**src/rtl/cia_pkg.sv**
```systemverilog
// Shared constants for the CIA interval timer: register addresses, control
// register bit positions and the mode encodings carried by those bits.
package cia_pkg;

  localparam logic [1:0] ADDR_TLO = 2'd0;
  localparam logic [1:0] ADDR_THI = 2'd1;
  localparam logic [1:0] ADDR_CR  = 2'd2;

  localparam int CR_START   = 0;
  localparam int CR_PBON    = 1;
  localparam int CR_OUTMODE = 2;
  localparam int CR_RUNMODE = 3;
  localparam int CR_LOAD    = 4;
  localparam int CR_INMODE  = 5;

  typedef enum logic {INMODE_ECLK   = 1'b0, INMODE_EXT     = 1'b1} inmode_e;
  typedef enum logic {OUTMODE_PULSE = 1'b0, OUTMODE_TOGGLE = 1'b1} outmode_e;
  typedef enum logic {RUNMODE_CONT  = 1'b0, RUNMODE_ONESHOT = 1'b1} runmode_e;

endpackage

```
**src/rtl/cia_timer_if.sv**
```systemverilog
// CPU-side register bus of one timer: select, write strobe, address and data.
interface cia_timer_if;
  logic       cs;
  logic       we;
  logic [1:0] addr;
  logic [7:0] data_in;
  logic [7:0] data_out;

  modport master (output cs, we, addr, data_in, input data_out);
  modport slave  (input cs, we, addr, data_in, output data_out);
endinterface

```
**src/rtl/cia_tick_sel.sv**
```systemverilog
// Count-source selection: one qualified tick per E period, or per rising edge
// of the external source as seen on 7 MHz enable cycles.
module cia_tick_sel
  import cia_pkg::*;
(
  input  logic    clk,
  input  logic    reset_n,
  input  logic    clk7_en,
  input  logic    eclk_stb,
  input  logic    ext_tick,
  input  inmode_e inmode,
  output logic    tick
);

  logic ext_q, ext_d;

  // History is kept in both modes so switching to external count cannot
  // manufacture a spurious edge from a stale sample.
  always_comb ext_d = clk7_en ? ext_tick : ext_q;

  always_ff @(posedge clk or negedge reset_n) begin
    if (!reset_n) ext_q <= 1'b0;
    else          ext_q <= ext_d;
  end

  always_comb begin
    tick = 1'b0;
    if (clk7_en) begin
      if (inmode == INMODE_EXT) tick = ext_tick & ~ext_q;
      else                      tick = eclk_stb;
    end
  end

endmodule

```
**src/rtl/cia_timer.sv**
```systemverilog
// 16-bit CIA-style interval timer: latch/counter/control registers, underflow
// strobe and PB6/PB7-style port output in pulse or toggle mode.
module cia_timer
  import cia_pkg::*;
(
  input  logic        clk,
  input  logic        reset_n,
  input  logic        clk7_en,
  input  logic        eclk_stb,
  input  logic        ext_tick,
  cia_timer_if.slave  bus,
  output logic        uf,
  output logic        pb_out,
  output logic        pb_oe
);

  logic [15:0] latch_q, latch_d, counter_q, counter_d;
  logic [7:0]  cr_q, cr_d, dout_q, dout_d;
  logic        uf_q, pulse_q, pulse_d, toggle_q, toggle_d;
  logic        wr, tick, load, underflow;

  cia_tick_sel u_tick_sel (
    .clk      (clk),
    .reset_n  (reset_n),
    .clk7_en  (clk7_en),
    .eclk_stb (eclk_stb),
    .ext_tick (ext_tick),
    .inmode   (inmode_e'(cr_q[CR_INMODE])),
    .tick     (tick)
  );

  assign wr = bus.cs & bus.we & clk7_en;

  always_comb begin
    latch_d   = latch_q;
    counter_d = counter_q;
    cr_d      = cr_q;
    load      = 1'b0;
    underflow = 1'b0;
    pulse_d   = pulse_q;
    toggle_d  = toggle_q;

    if (wr) begin
      case (bus.addr)
        ADDR_TLO: latch_d[7:0] = bus.data_in;
        ADDR_THI: begin
          latch_d[15:8] = bus.data_in;
          if (!cr_q[CR_START]) begin
            counter_d = {bus.data_in, latch_q[7:0]};
            load      = 1'b1;
            if (runmode_e'(cr_q[CR_RUNMODE]) == RUNMODE_ONESHOT) cr_d[CR_START] = 1'b1;
          end
        end
        ADDR_CR: begin
          cr_d          = bus.data_in;
          cr_d[CR_LOAD] = 1'b0;
          if (bus.data_in[CR_LOAD]) begin
            counter_d = latch_q;
            load      = 1'b1;
          end
        end
        default: ;
      endcase
    end

    // Counting sees the post-write START, so a stop written on an underflow
    // tick suppresses it, and any counter load overrides the tick.
    if (tick && cr_d[CR_START] && !load) begin
      if (counter_q == 16'd0) begin
        counter_d = latch_q;
        underflow = 1'b1;
        if (runmode_e'(cr_d[CR_RUNMODE]) == RUNMODE_ONESHOT) cr_d[CR_START] = 1'b0;
      end else begin
        counter_d = counter_q - 16'd1;
      end
    end

    if (underflow)  pulse_d = 1'b1;
    else if (tick)  pulse_d = 1'b0;

    if (underflow)                             toggle_d = ~toggle_q;
    else if (!cr_q[CR_START] && cr_d[CR_START]) toggle_d = 1'b1;
  end

  always_comb begin
    dout_d = 8'h00;
    if (bus.cs && !bus.we) begin
      case (bus.addr)
        ADDR_TLO: dout_d = counter_q[7:0];
        ADDR_THI: dout_d = counter_q[15:8];
        ADDR_CR:  dout_d = cr_q;
        default:  dout_d = 8'h00;
      endcase
    end
  end

  always_ff @(posedge clk or negedge reset_n) begin
    if (!reset_n) begin
      latch_q   <= 16'hFFFF;
      counter_q <= 16'hFFFF;
      cr_q      <= 8'h00;
      dout_q    <= 8'h00;
      uf_q      <= 1'b0;
      pulse_q   <= 1'b0;
      toggle_q  <= 1'b0;
    end else begin
      latch_q   <= latch_d;
      counter_q <= counter_d;
      cr_q      <= cr_d;
      dout_q    <= dout_d;
      uf_q      <= underflow;
      pulse_q   <= pulse_d;
      toggle_q  <= toggle_d;
    end
  end

  assign bus.data_out = dout_q;
  assign uf           = uf_q;
  assign pb_oe        = cr_q[CR_PBON];
  assign pb_out       = (outmode_e'(cr_q[CR_OUTMODE]) == OUTMODE_TOGGLE) ? toggle_q : pulse_q;

endmodule

```
**src/flat_wrapper.sv**
```systemverilog
// flat-port wrapper written by rule: the top's interface ports become plain ports
module cia_timer_flat import cia_pkg::*;
  (clk, reset_n, clk7_en, eclk_stb, ext_tick, uf, pb_out, pb_oe, bus_cs, bus_we, bus_addr, bus_data_in, bus_data_out);
  cia_timer_if bus_i ();
  input  logic clk;
  input  logic reset_n;
  input  logic clk7_en;
  input  logic eclk_stb;
  input  logic ext_tick;
  output logic uf;
  output logic pb_out;
  output logic pb_oe;
  input wire logic [$bits(bus_i.cs)-1:0] bus_cs;
  input wire logic [$bits(bus_i.we)-1:0] bus_we;
  input wire logic [$bits(bus_i.addr)-1:0] bus_addr;
  input wire logic [$bits(bus_i.data_in)-1:0] bus_data_in;
  output wire logic [$bits(bus_i.data_out)-1:0] bus_data_out;
  assign bus_i.cs = bus_cs;
  assign bus_i.we = bus_we;
  assign bus_i.addr = bus_addr;
  assign bus_i.data_in = bus_data_in;
  assign bus_data_out = bus_i.data_out;
  cia_timer u_core (.clk(clk), .reset_n(reset_n), .clk7_en(clk7_en), .eclk_stb(eclk_stb), .ext_tick(ext_tick), .bus(bus_i), .uf(uf), .pb_out(pb_out), .pb_oe(pb_oe));
endmodule
```
**config.mk**
```make
export PLATFORM = asap7
export DESIGN_NAME = cia_timer_flat
export DESIGN_NICKNAME = d
export VERILOG_FILES = /design/src/rtl/cia_pkg.sv /design/src/rtl/cia_timer_if.sv /design/src/rtl/cia_tick_sel.sv /design/src/rtl/cia_timer.sv /design/src/flat_wrapper.sv
export SDC_FILE = /design/constraint.sdc
export NUM_CORES = 1
export LEC_CHECK = 0
export ABC_AREA = 0
export BUFFER_PORTS_ARGS = -buffer_cell BUFx2_ASAP7_75t_R
export CAP_MARGIN = 30
export CORE_UTILIZATION = 25
export CORNER = WC
export DETAILED_ROUTE_END_ITERATION = 6
export SLEW_MARGIN = 15
export SYNTH_ARGS = -nofsm -noshare
export SYNTH_HDL_FRONTEND = slang
export SYNTH_SLANG_ARGS = --single-unit
```
**constraint.sdc**
```tcl
# times in ps, capacitances in fF
create_clock -name clk -period 620 [get_ports clk]
set_input_delay 93 -clock clk [delete_from_list [all_inputs] [get_ports clk]]
set_output_delay 93 -clock clk [all_outputs]
set_load 5 [all_outputs]
```
==> flow_summary.ini, run 1 <==
[grt]
grt_overflow = 0
first_global_vias = 2985
grt_max_degree = 27
grt_pass1_wl_um = 1612
grt_use_total = 0.05222

[power]
power_uw = 266.9
combPwrFrac = 0.351
pwr-share-seq = 0.456
p_per_area_nw_per_um2 = 5048
switching_share = 0.3670
leakagePower_nw = 469.7
p_sw_uw = 97.93
vdd_drop_max_v = 0.0009506
p_int_uw = 168.5
pwr-share-clk = 0.193

[final_layout]
multiInputGateArea_um2 = 22.95
seq_area_um2 = 19.33
syn_to_final_growth_pct = 14.67
num-fill-cells = 809
drive_gt1_frac = 0.2900
layout_common_cells = DFFASRHQNx1 (51), TIEHIx1 (51), INVx1 (42)
final_util = 0.2960
fin_nets = 416
final_cells = 498
diodes = 0

[die]
core_area_um2 = 178.6
start_util = 0.2581
die_x_um = 15.58
num_io_pins = 28
die-area_um2 = 242.7
dieHeight_um = 15.58
rows = 49

[sta]
drv_slew = 0
timing.fmax_mhz = 1832
finalSetupViolCount = 0
hold_violations = 0
slew_headroom = 0.2979
fin_crit_ps = 545.8
tightest_slew_ps = 224.7
rsz0062_at_grt = false
fin_crit_sh = 0.8802
tns_ps = 0
fin_skew_ps = 6.443

[clocking]
clk_path_buf_depth = 2
cts_hold_buffers = 0
clk_latency_ps = 88
cts.repair.resized = 0
cts_setup_buffers = 0
cts_tree = built
cts_buffers = 5
root_buffer = BUFx4
ctsHtreeMaxLevel = 2
cts.sinks = 51
path_clk_slew_ps = 40

[setup_path]
cp_slowest_stage_delay_ps = 124
rr_endpoint = u_core.counter_q[3]$_DFFE_PN1P_
cpLargestDelayFamily = simple AND/OR/NAND/NOR gates
reg2reg_slack_ps = 74
worst_r2r_path_depth = 6
critPathLaunchType = flop
path_cells = AND5x2 > AND5x2 > NAND2x2 > NAND3x2 > AND2x2 > AO221x1
cp_num_buf_inv = 0
cp.required_ps = 683
setup.worst_path.class = flop to flop
cp_slowest_cell = DFFASRHQNx1
cp.arrival_ps = 608
crit_top_cell = AND5x2
cp-end-kind = flop
critPathMaxFanout = 14
r2r-start = u_core.counter_q[2]$_DFFE_PN1P_

[detailed_routing]
final_antenna_net_count = 0
drtIter0Drc = 101
wl_per_cell_um = 2.060
drc = 0
avgViaCountPerCell = 6.713
wl_um = 1026
drtPass1Iterations = 4
vias = 3343

[worst_hold_path]
hp-class = input pin to asynchronous set/reset pin

[logic_synthesis]
seq_area_frac_synth = 0.4194
yosys_warnings = 1
synth.distinct_cells = 38
synth_area_leaders = DFFASRHQNx1 (42%), AO21x1 (6.6%), NAND2x1 (4.9%), OA211x2 (4.6%), AND3x1 (4.2%)
synth_top_area_frac = 0.4194
ys_seq_elements = 51
synth.cell_area_um2 = 46.10
yosysTopAreaCell = DFFASRHQNx1
syn_area_per_cell_um2 = 0.1406
syn_inst = 328

[place]
place_congestion = 0.5954
dp_cells = 490
io_buffer_count = 27
dp_hpwl_um = 787.7

[job]
maxCapViolCount = 0

[status]
status = finished clean
## cells in the mapped netlist
| cell | instances |
|---|---|
| AOI22x1 | 3 |
| BUFx12f | 1 |
| OAI22x1 | 4 |
| OR5x1 | 1 |
| AND4x1 | 5 |
| XOR2x2 | 1 |
| BUFx6f | 3 |
| AND3x4 | 1 |
| NAND2x1 | 26 |
| AO21x1 | 35 |
| AOI21x1 | 5 |
| OR2x2 | 4 |
| AOI221x1 | 4 |
| INVx1 | 42 |
| AND2x2 | 19 |
| AO222x2 | 3 |
| BUFx3 | 2 |
| AOI211x1 | 1 |
| AO221x1 | 4 |
| NAND3x2 | 2 |
| BUFx2 | 13 |
| AND5x2 | 2 |
| AND4x2 | 2 |
| TIEHIx1 | 1 |
| NAND2x2 | 1 |
| NOR2x1 | 20 |
| OA211x2 | 18 |
| OA22x2 | 3 |
| AO32x1 | 1 |
| OR4x2 | 2 |
| AND3x1 | 22 |
| OAI21x1 | 6 |
| OA221x2 | 1 |
| DFFASRHQNx1 | 51 |
| OR3x1 | 2 |
| BUFx4f | 1 |
| NAND3x1 | 1 |
| OA21x2 | 15 |
## worst reg2reg max path, delay by kind of cell, from the launching register on
kind               cells  stage delay [ps]
and+or+nand+nor        5              350
DFF                    1              124
AOI/OAI and AO/OA      1               48
## per-stage QoR
step                      hold WS, ps  setup WS (ps)  cell area (um2)
final                           16.84          74.25            52.87
after global routing            13.52          56.92            52.87
after CTS                       16.52          73.82            52.87
after detailed placement        101.2          43.01            51.74
after global placement          100.9          51.85            51.74
after floorplan                 50.16          142.2            48.29
## cell type report
class                           instances  area share
Multi-Input combinational cell        214      0.4341
Sequential cell                        51      0.3657
Tap cell                               98     0.05405
Timing Repair Buffer                   34     0.04799
Tie cell                               51     0.04220
Inverter                               42     0.03475
Clock buffer                            8     0.02124
## logic make-up (layout without fill, tap and decap cells)
kind of cell	count (synthesis)	in the layout	share of synthesized area
AOI/OAI and AO/OA	103	103	0.2577
xor gates and xnor gates	1	1	0.003479
buffers and inverters	62	84	0.08191
DFF	51	51	0.4194
other	1	51	0.0009488
and+or+nand+nor	110	110	0.2366
## how the worst max path moves through the flow
stage	end	cells past startpoint	slack, ps	start
detailed placement	u_core.counter_q[3]$_DFFE_PN1P_	8	43	clk7_en
finish	u_core.counter_q[3]$_DFFE_PN1P_	6	74	u_core.counter_q[2]$_DFFE_PN1P_
global placement	u_core.counter_q[3]$_DFFE_PN1P_	8	52	clk7_en
floorplan	u_core.counter_q[13]$_DFFE_PN1P_	7	142	u_core.counter_q[2]$_DFFE_PN1P_
CTS	u_core.counter_q[4]$_DFFE_PN1P_	6	74	u_core.counter_q[2]$_DFFE_PN1P_
global route	u_core.counter_q[3]$_DFFE_PN1P_	6	57	u_core.counter_q[2]$_DFFE_PN1P_
## routing by layer
layer	vias to the layer above	routed length (um)	GRT usage
M1	1225	-	-
M2	1871	430	0.1308
M3	216	458	0.09097
M4	31	100	0.01739
M5	0	37	0.01839
M6	0	0	0
M7	-	0	0
## state kept, by name, summed over array words and instances (netlist names)
| signal | cells |
|---|---|
| u_core.counter_q | 16 |
| u_core.latch_q | 16 |
| u_core.bus.data_out | 8 |
| u_core.toggle_q | 1 |
| u_core.u_tick_sel.ext_q | 1 |
| u_core.cr_q | 7 |
| u_core.pulse_q | 1 |
| u_core.uf | 1 |
## power by group through the flow
| stage | Sequential (mW) | Clock, mW | Combinational [mW] |
|---|---|---|---|
| final | 0.122 | 0.0515 | 0.0937 |
| after global routing | 0.124 | 0.0546 | 0.0985 |
| after CTS | 0.122 | 0.0523 | 0.0935 |
| after detailed placement | 0.123 | 0 | 0.0932 |
| after global placement | 0.123 | 0 | 0.0924 |
| after floorplan | 0.119 | 0 | 0.0845 |
(Power assumes the default switching activity.)
==> inputs of run 2 (changes only) <==
==> constraint.sdc (replaced) <==
# times in ps, capacitances in fF
create_clock -name clk -period 620 [get_ports clk]
set_input_delay 0 -clock clk [delete_from_list [all_inputs] [get_ports clk]]
set_output_delay 0 -clock clk [all_outputs]
set_load 5 [all_outputs]
==> run 2 against run 1 <==
  * Final cell count is 6.6% higher
  * Core utilization increased by 1.2 points
  * Critical endpoint is now u_core.counter_q[4]$_DFFE_PN1P_
  * Via count is 3.4% higher
  * Highest routed layer unchanged
  * Sequential power barely moved
  * Setup slack better by 8.2 ps
  * Clock power shrank 11%
  * Critical path depth unchanged
  * Global-route usage is 0.26 points higher
  * Die area unchanged
==> flow_summary.ini, run 2 (synthesis results as in run 1) <==
[sta]
fin_crit_ps = 537.5
tightest_slew_ps = 217.8
slew_headroom = 0.3192
fin_crit_sh = 0.8670
fin_skew_ps = 6.293
finalSetupViolCount = 0
timing.fmax_mhz = 1860
rsz0062_at_grt = false
drv_slew = 0
tns_ps = 0
layout_setup_ws_ps = 82.48
hold_violations = 0

[power]
p_per_area_nw_per_um2 = 4816
leakagePower_nw = 494.7
power_uw = 265.2
vdd_drop_max_v = 0.0009410

[clocking]
root_buffer = BUFx4
cts.sinks = 51
cts.repair.resized = 0
cts_setup_buffers = 0
clk_latency_ps = 90
cts_buffers = 5
clk_path_buf_depth = 2
cts_tree = built
ctsHtreeMaxLevel = 2
path_clk_slew_ps = 42

[place]
dp_cells = 486
dp_hpwl_um = 776.5
io_buffer_count = 27
post-place-ws_ps = 83.71
place_congestion = 0.5975

[die]
rows = 49
die_x_um = 15.58
num_io_pins = 28
die-area_um2 = 242.7
start_util = 0.2581
dieHeight_um = 15.58
core_area_um2 = 178.6

[setup_path]
cp_slowest_cell = DFFASRHQNx1
setup.worst_path.class = flop to flop
path_cells = AND5x2 > AND5x2 > NAND2x2 > NAND3x2 > AND2x2 > AO221x1
cp-end-kind = flop
critPathMaxFanout = 14
critPathLaunchType = flop
cp.required_ps = 685
cp.arrival_ps = 603
cp_num_buf_inv = 0
cp_slowest_stage_delay_ps = 119
cpLargestDelayFamily = simple AND/OR/NAND/NOR gates
crit_top_cell = AND5x2

[detailed_routing]
wl_um = 1078
drtPass1Iterations = 4
wl_per_cell_um = 2.030
drc = 0
avgViaCountPerCell = 6.512
final_antenna_net_count = 0
drtIter0Drc = 126
vias = 3458

[grt]
grt_max_degree = 25
grt_use_total = 0.05480
grt_overflow = 0
grt_pass1_wl_um = 1684
first_global_vias = 3156

[worst_hold_path]
hp-class = input pin to flop

[final_layout]
syn_to_final_growth_pct = 19.42
diodes = 0
mostFrequentLayoutCell = BUFx2
layout_common_cells = BUFx2 (66), DFFASRHQNx1 (51), TIEHIx1 (51)
final_cells = 531
fin_nets = 449
drive_gt1_frac = 0.3441

[status]
status = finished clean

[job]
maxCapViolCount = 0
## run 2: changes by cell type in the layout (fill, tap and decap cells not counted)
cell    before  now
BUFx10       3    0
BUFx2       32   66
BUFx5        1    0
BUFx8        0    2
INVx4        0    1
## run 2: where the power goes
| part | switching (mW) | internal (mW) |
|---|---|---|
| Clock | 0.0251 | 0.0206 |
| Sequential | 0.0252 | 0.0962 |
| Combinational | 0.0499 | 0.0476 |
## run 2: final timing paths
check	startpoint	end	slack [ps]	cells after the start
worst max-delay path	u_core.counter_q[2]$_DFFE_PN1P_	u_core.counter_q[4]$_DFFE_PN1P_	82	6
worst min-delay path	bus_data_in[3]	u_core.latch_q[11]$_DFFE_PN1P_	2	4
worst max register to register	u_core.counter_q[2]$_DFFE_PN1P_	u_core.counter_q[4]$_DFFE_PN1P_	82	6
worst min register to register	u_core.counter_q[8]$_DFFE_PN1P_	u_core.counter_q[8]$_DFFE_PN1P_	101	1
max in group asynchronous	reset_n	u_core.counter_q[7]$_DFFE_PN1P_	486	5
min in group asynchronous	reset_n	u_core.cr_q[6]$_DFFE_PN0P_	13	5
## run 2: worst reg2reg max path, stage by stage (launching register included)
cell         delay (ps)
DFFASRHQNx1         119
AND5x2               82
AND5x2               82
NAND2x2              37
NAND3x2              76
AND2x2               69
AO221x1              49
## run 2: area by class of cell
type / instances / area (um2)
fillers: 832 / 123.6
multi-input cells: 214 / 22.95
flip-flops and latches: 51 / 19.33
repair buffers: 67 / 4.899
well taps: 98 / 2.858
tie cells: 51 / 2.231
inverters: 42 / 1.837
clock buffers: 7 / 0.8602
clock inverters: 1 / 0.08748
## run 2: layer usage
layer | share of wire | GRT usage | vias up | wire length, um
M7 | 0 | 0 | - | 0
M6 | 0 | 0 | 0 | 0
M5 | 0.019 | 0.009866 | 0 | 21
M4 | 0.10 | 0.02012 | 22 | 108
M3 | 0.46 | 0.1015 | 207 | 496
M2 | 0.42 | 0.1365 | 1937 | 451
M1 | - | - | 1292 | -
## run 2: what timing repair did
action / CTS / global route
endpoints found under the hold margin: 70 / 4
setup endpoints to repair: 0 / 0
hold buffers: 34 / 3
## run 2: metrics by stage
step,area [um2],utilization,hold WS (ps)
after floorplan,48.29,-,-42.84
after global placement,51.41,0.2878,37.92
after detailed placement,51.41,0.2878,39.66
after CTS,54.84,0.3070,0.6143
after global routing,55.05,0.3082,0.1271
final,55.05,0.3082,2.253
==> inputs of run 3 (changes only) <==
--- a/config.mk
+++ b/config.mk
@@ -6,11 +6,11 @@
 export NUM_CORES = 1
 export LEC_CHECK = 0
 export ABC_AREA = 0
-export BUFFER_PORTS_ARGS = -buffer_cell BUFx2_ASAP7_75t_R
 export CAP_MARGIN = 30
 export CORE_UTILIZATION = 25
 export CORNER = WC
 export DETAILED_ROUTE_END_ITERATION = 6
+export DONT_BUFFER_PORTS = 1
 export SLEW_MARGIN = 15
 export SYNTH_ARGS = -nofsm -noshare
 export SYNTH_HDL_FRONTEND = slang
==> run 3 against run 2 <==
  * The flow now finishes with violations (hold timing)
  * First-iteration DRC count down 25%
  * Critical path depth unchanged
  * Register-to-register slack better by 4 ps
  * Sequential share of layout area up 0.39 points
  * Critical path type unchanged
==> flow_summary.ini, run 3 (synthesis results as in run 1) <==
[die]
die_x_um = 15.58
die-area_um2 = 242.7
num_io_pins = 28
rows = 49
start_util = 0.2581
core_area_um2 = 178.6
dieHeight_um = 15.58

[sta]
timing.fmax_mhz = 1874
rsz0062_at_grt = false
slew_headroom = 0.3296
tightest_slew_ps = 214.5
holdWs_ps = -3.417
hold_violations = 9
finalSetupViolCount = 0
fin_crit_ps = 533.7
fin_skew_ps = 5.804
drv_slew = 0
fin_crit_sh = 0.8609
tns_ps = 0

[setup_path]
cp.required_ps = 680
critPathLaunchType = flop
setup.worst_path.class = flop to flop
critPathMaxFanout = 15
cp-end-kind = flop
cp.arrival_ps = 593

[final_layout]
layout_common_cells = BUFx2 (54), DFFASRHQNx1 (51), TIEHIx1 (51)
fin_nets = 438
stdcell_area_um2 = 54.46
syn_to_final_growth_pct = 18.12
diodes = 0
drive_gt1_frac = 0.3270
mostFrequentLayoutCell = BUFx2

[clocking]
clk_latency_ps = 86
cts.sinks = 51
cts_tree = built
cts_setup_buffers = 0
path_clk_slew_ps = 43
cts_buffers = 5
cts_hold_buffers = 56
root_buffer = BUFx4
clk_path_buf_depth = 2
ctsHtreeMaxLevel = 2

[place]
place_congestion = 0.5960
placed_cell_area_um2 = 49.21
dp_hpwl_um = 744.2
io_buffer_count = 0

[detailed_routing]
drc = 0
final_antenna_net_count = 0
drtPass1Iterations = 4
wl_per_cell_um = 2.012
vias = 3486
avgViaCountPerCell = 6.704
drtIter0Drc = 94
wl_um = 1046

[grt]
grt_pass1_wl_um = 1649
grt_max_degree = 52
grt_overflow = 0
grt_use_total = 0.05270
first_global_vias = 3106

[job]
maxCapViolCount = 0

[worst_hold_path]
hp-class = input pin to asynchronous set/reset pin

[power]
leakagePower_nw = 483.5
vdd_drop_max_v = 0.001315
p_per_area_nw_per_um2 = 4873

[status]
status = complete, but fails checks
violations = hold timing
## run 3: cell types whose count changed in the layout (fill, tap and decap cells not counted), sizes merged
cell  delta
BUF     -11
## run 3: layer usage
| metal | up-vias | track usage | wire (um) |
|---|---|---|---|
| M2 | 1932 | 0.1364 | 424 |
| M4 | 20 | 0.01706 | 115 |
| M1 | 1269 | - | - |
| M5 | 0 | 0.01003 | 24 |
| M3 | 265 | 0.09481 | 481 |
| M6 | 0 | 0 | 0 |
| M7 | - | 0 | 0 |
## run 3: where the power goes
group,leakage (nW),internal [mW],switching [mW]
registers,120,0.0962,0.0250
clock network,16.9,0.0215,0.0243
logic,346,0.0481,0.0498
total,483,0.166,0.0990
## run 3: final timing paths
check	startpoint	end	cells after the start	slack, ps
setup / recovery	u_core.cr_q[3]$_DFF_PN0_	u_core.counter_q[3]$_DFFE_PN1P_	6	86
hold / removal	reset_n	u_core.bus.data_out[5]$_DFF_PN0_	4	-3
setup reg to reg	u_core.cr_q[3]$_DFF_PN0_	u_core.counter_q[3]$_DFFE_PN1P_	6	86
hold reg to reg	u_core.counter_q[10]$_DFFE_PN1P_	u_core.counter_q[10]$_DFFE_PN1P_	1	102
max in group asynchronous	reset_n	u_core.latch_q[8]$_DFFE_PN1P_	4	532
min in group clk	bus_addr[0]	u_core.latch_q[0]$_DFFE_PN1P_	3	2
## run 3: worst max-delay path, stage by stage, from the launching register on
cell         delay, ps
DFFASRHQNx1        104
INVx1               27
AND3x1              44
AO221x1            118
AO21x1             100
AND2x2              64
AO221x1             48
## run 3: final cells by class
class,instances,area [um2]
Fill cell,863,124.1
Multi-Input combinational cell,214,22.95
Sequential cell,51,19.33
Timing Repair Buffer,56,4.287
Tap cell,98,2.858
Tie cell,51,2.231
Inverter,42,1.837
Clock buffer,7,0.8894
Clock inverter,1,0.07290
## run 3: per-stage QoR
step                total power, mW  hold WS [ps]  std cells  setup slack (ps)  utilization
floorplan                    0.2031        -42.84        378             142.2            -
global placement             0.2072        -31.85        456             97.17       0.2755
detailed placement           0.2083        -32.20        456             94.34       0.2755
CTS                          0.2657        0.6448        520             89.49       0.3049
global route                 0.2754        0.1179        520             67.43       0.3049
finish                       0.2654        -3.417        520             86.27       0.3049
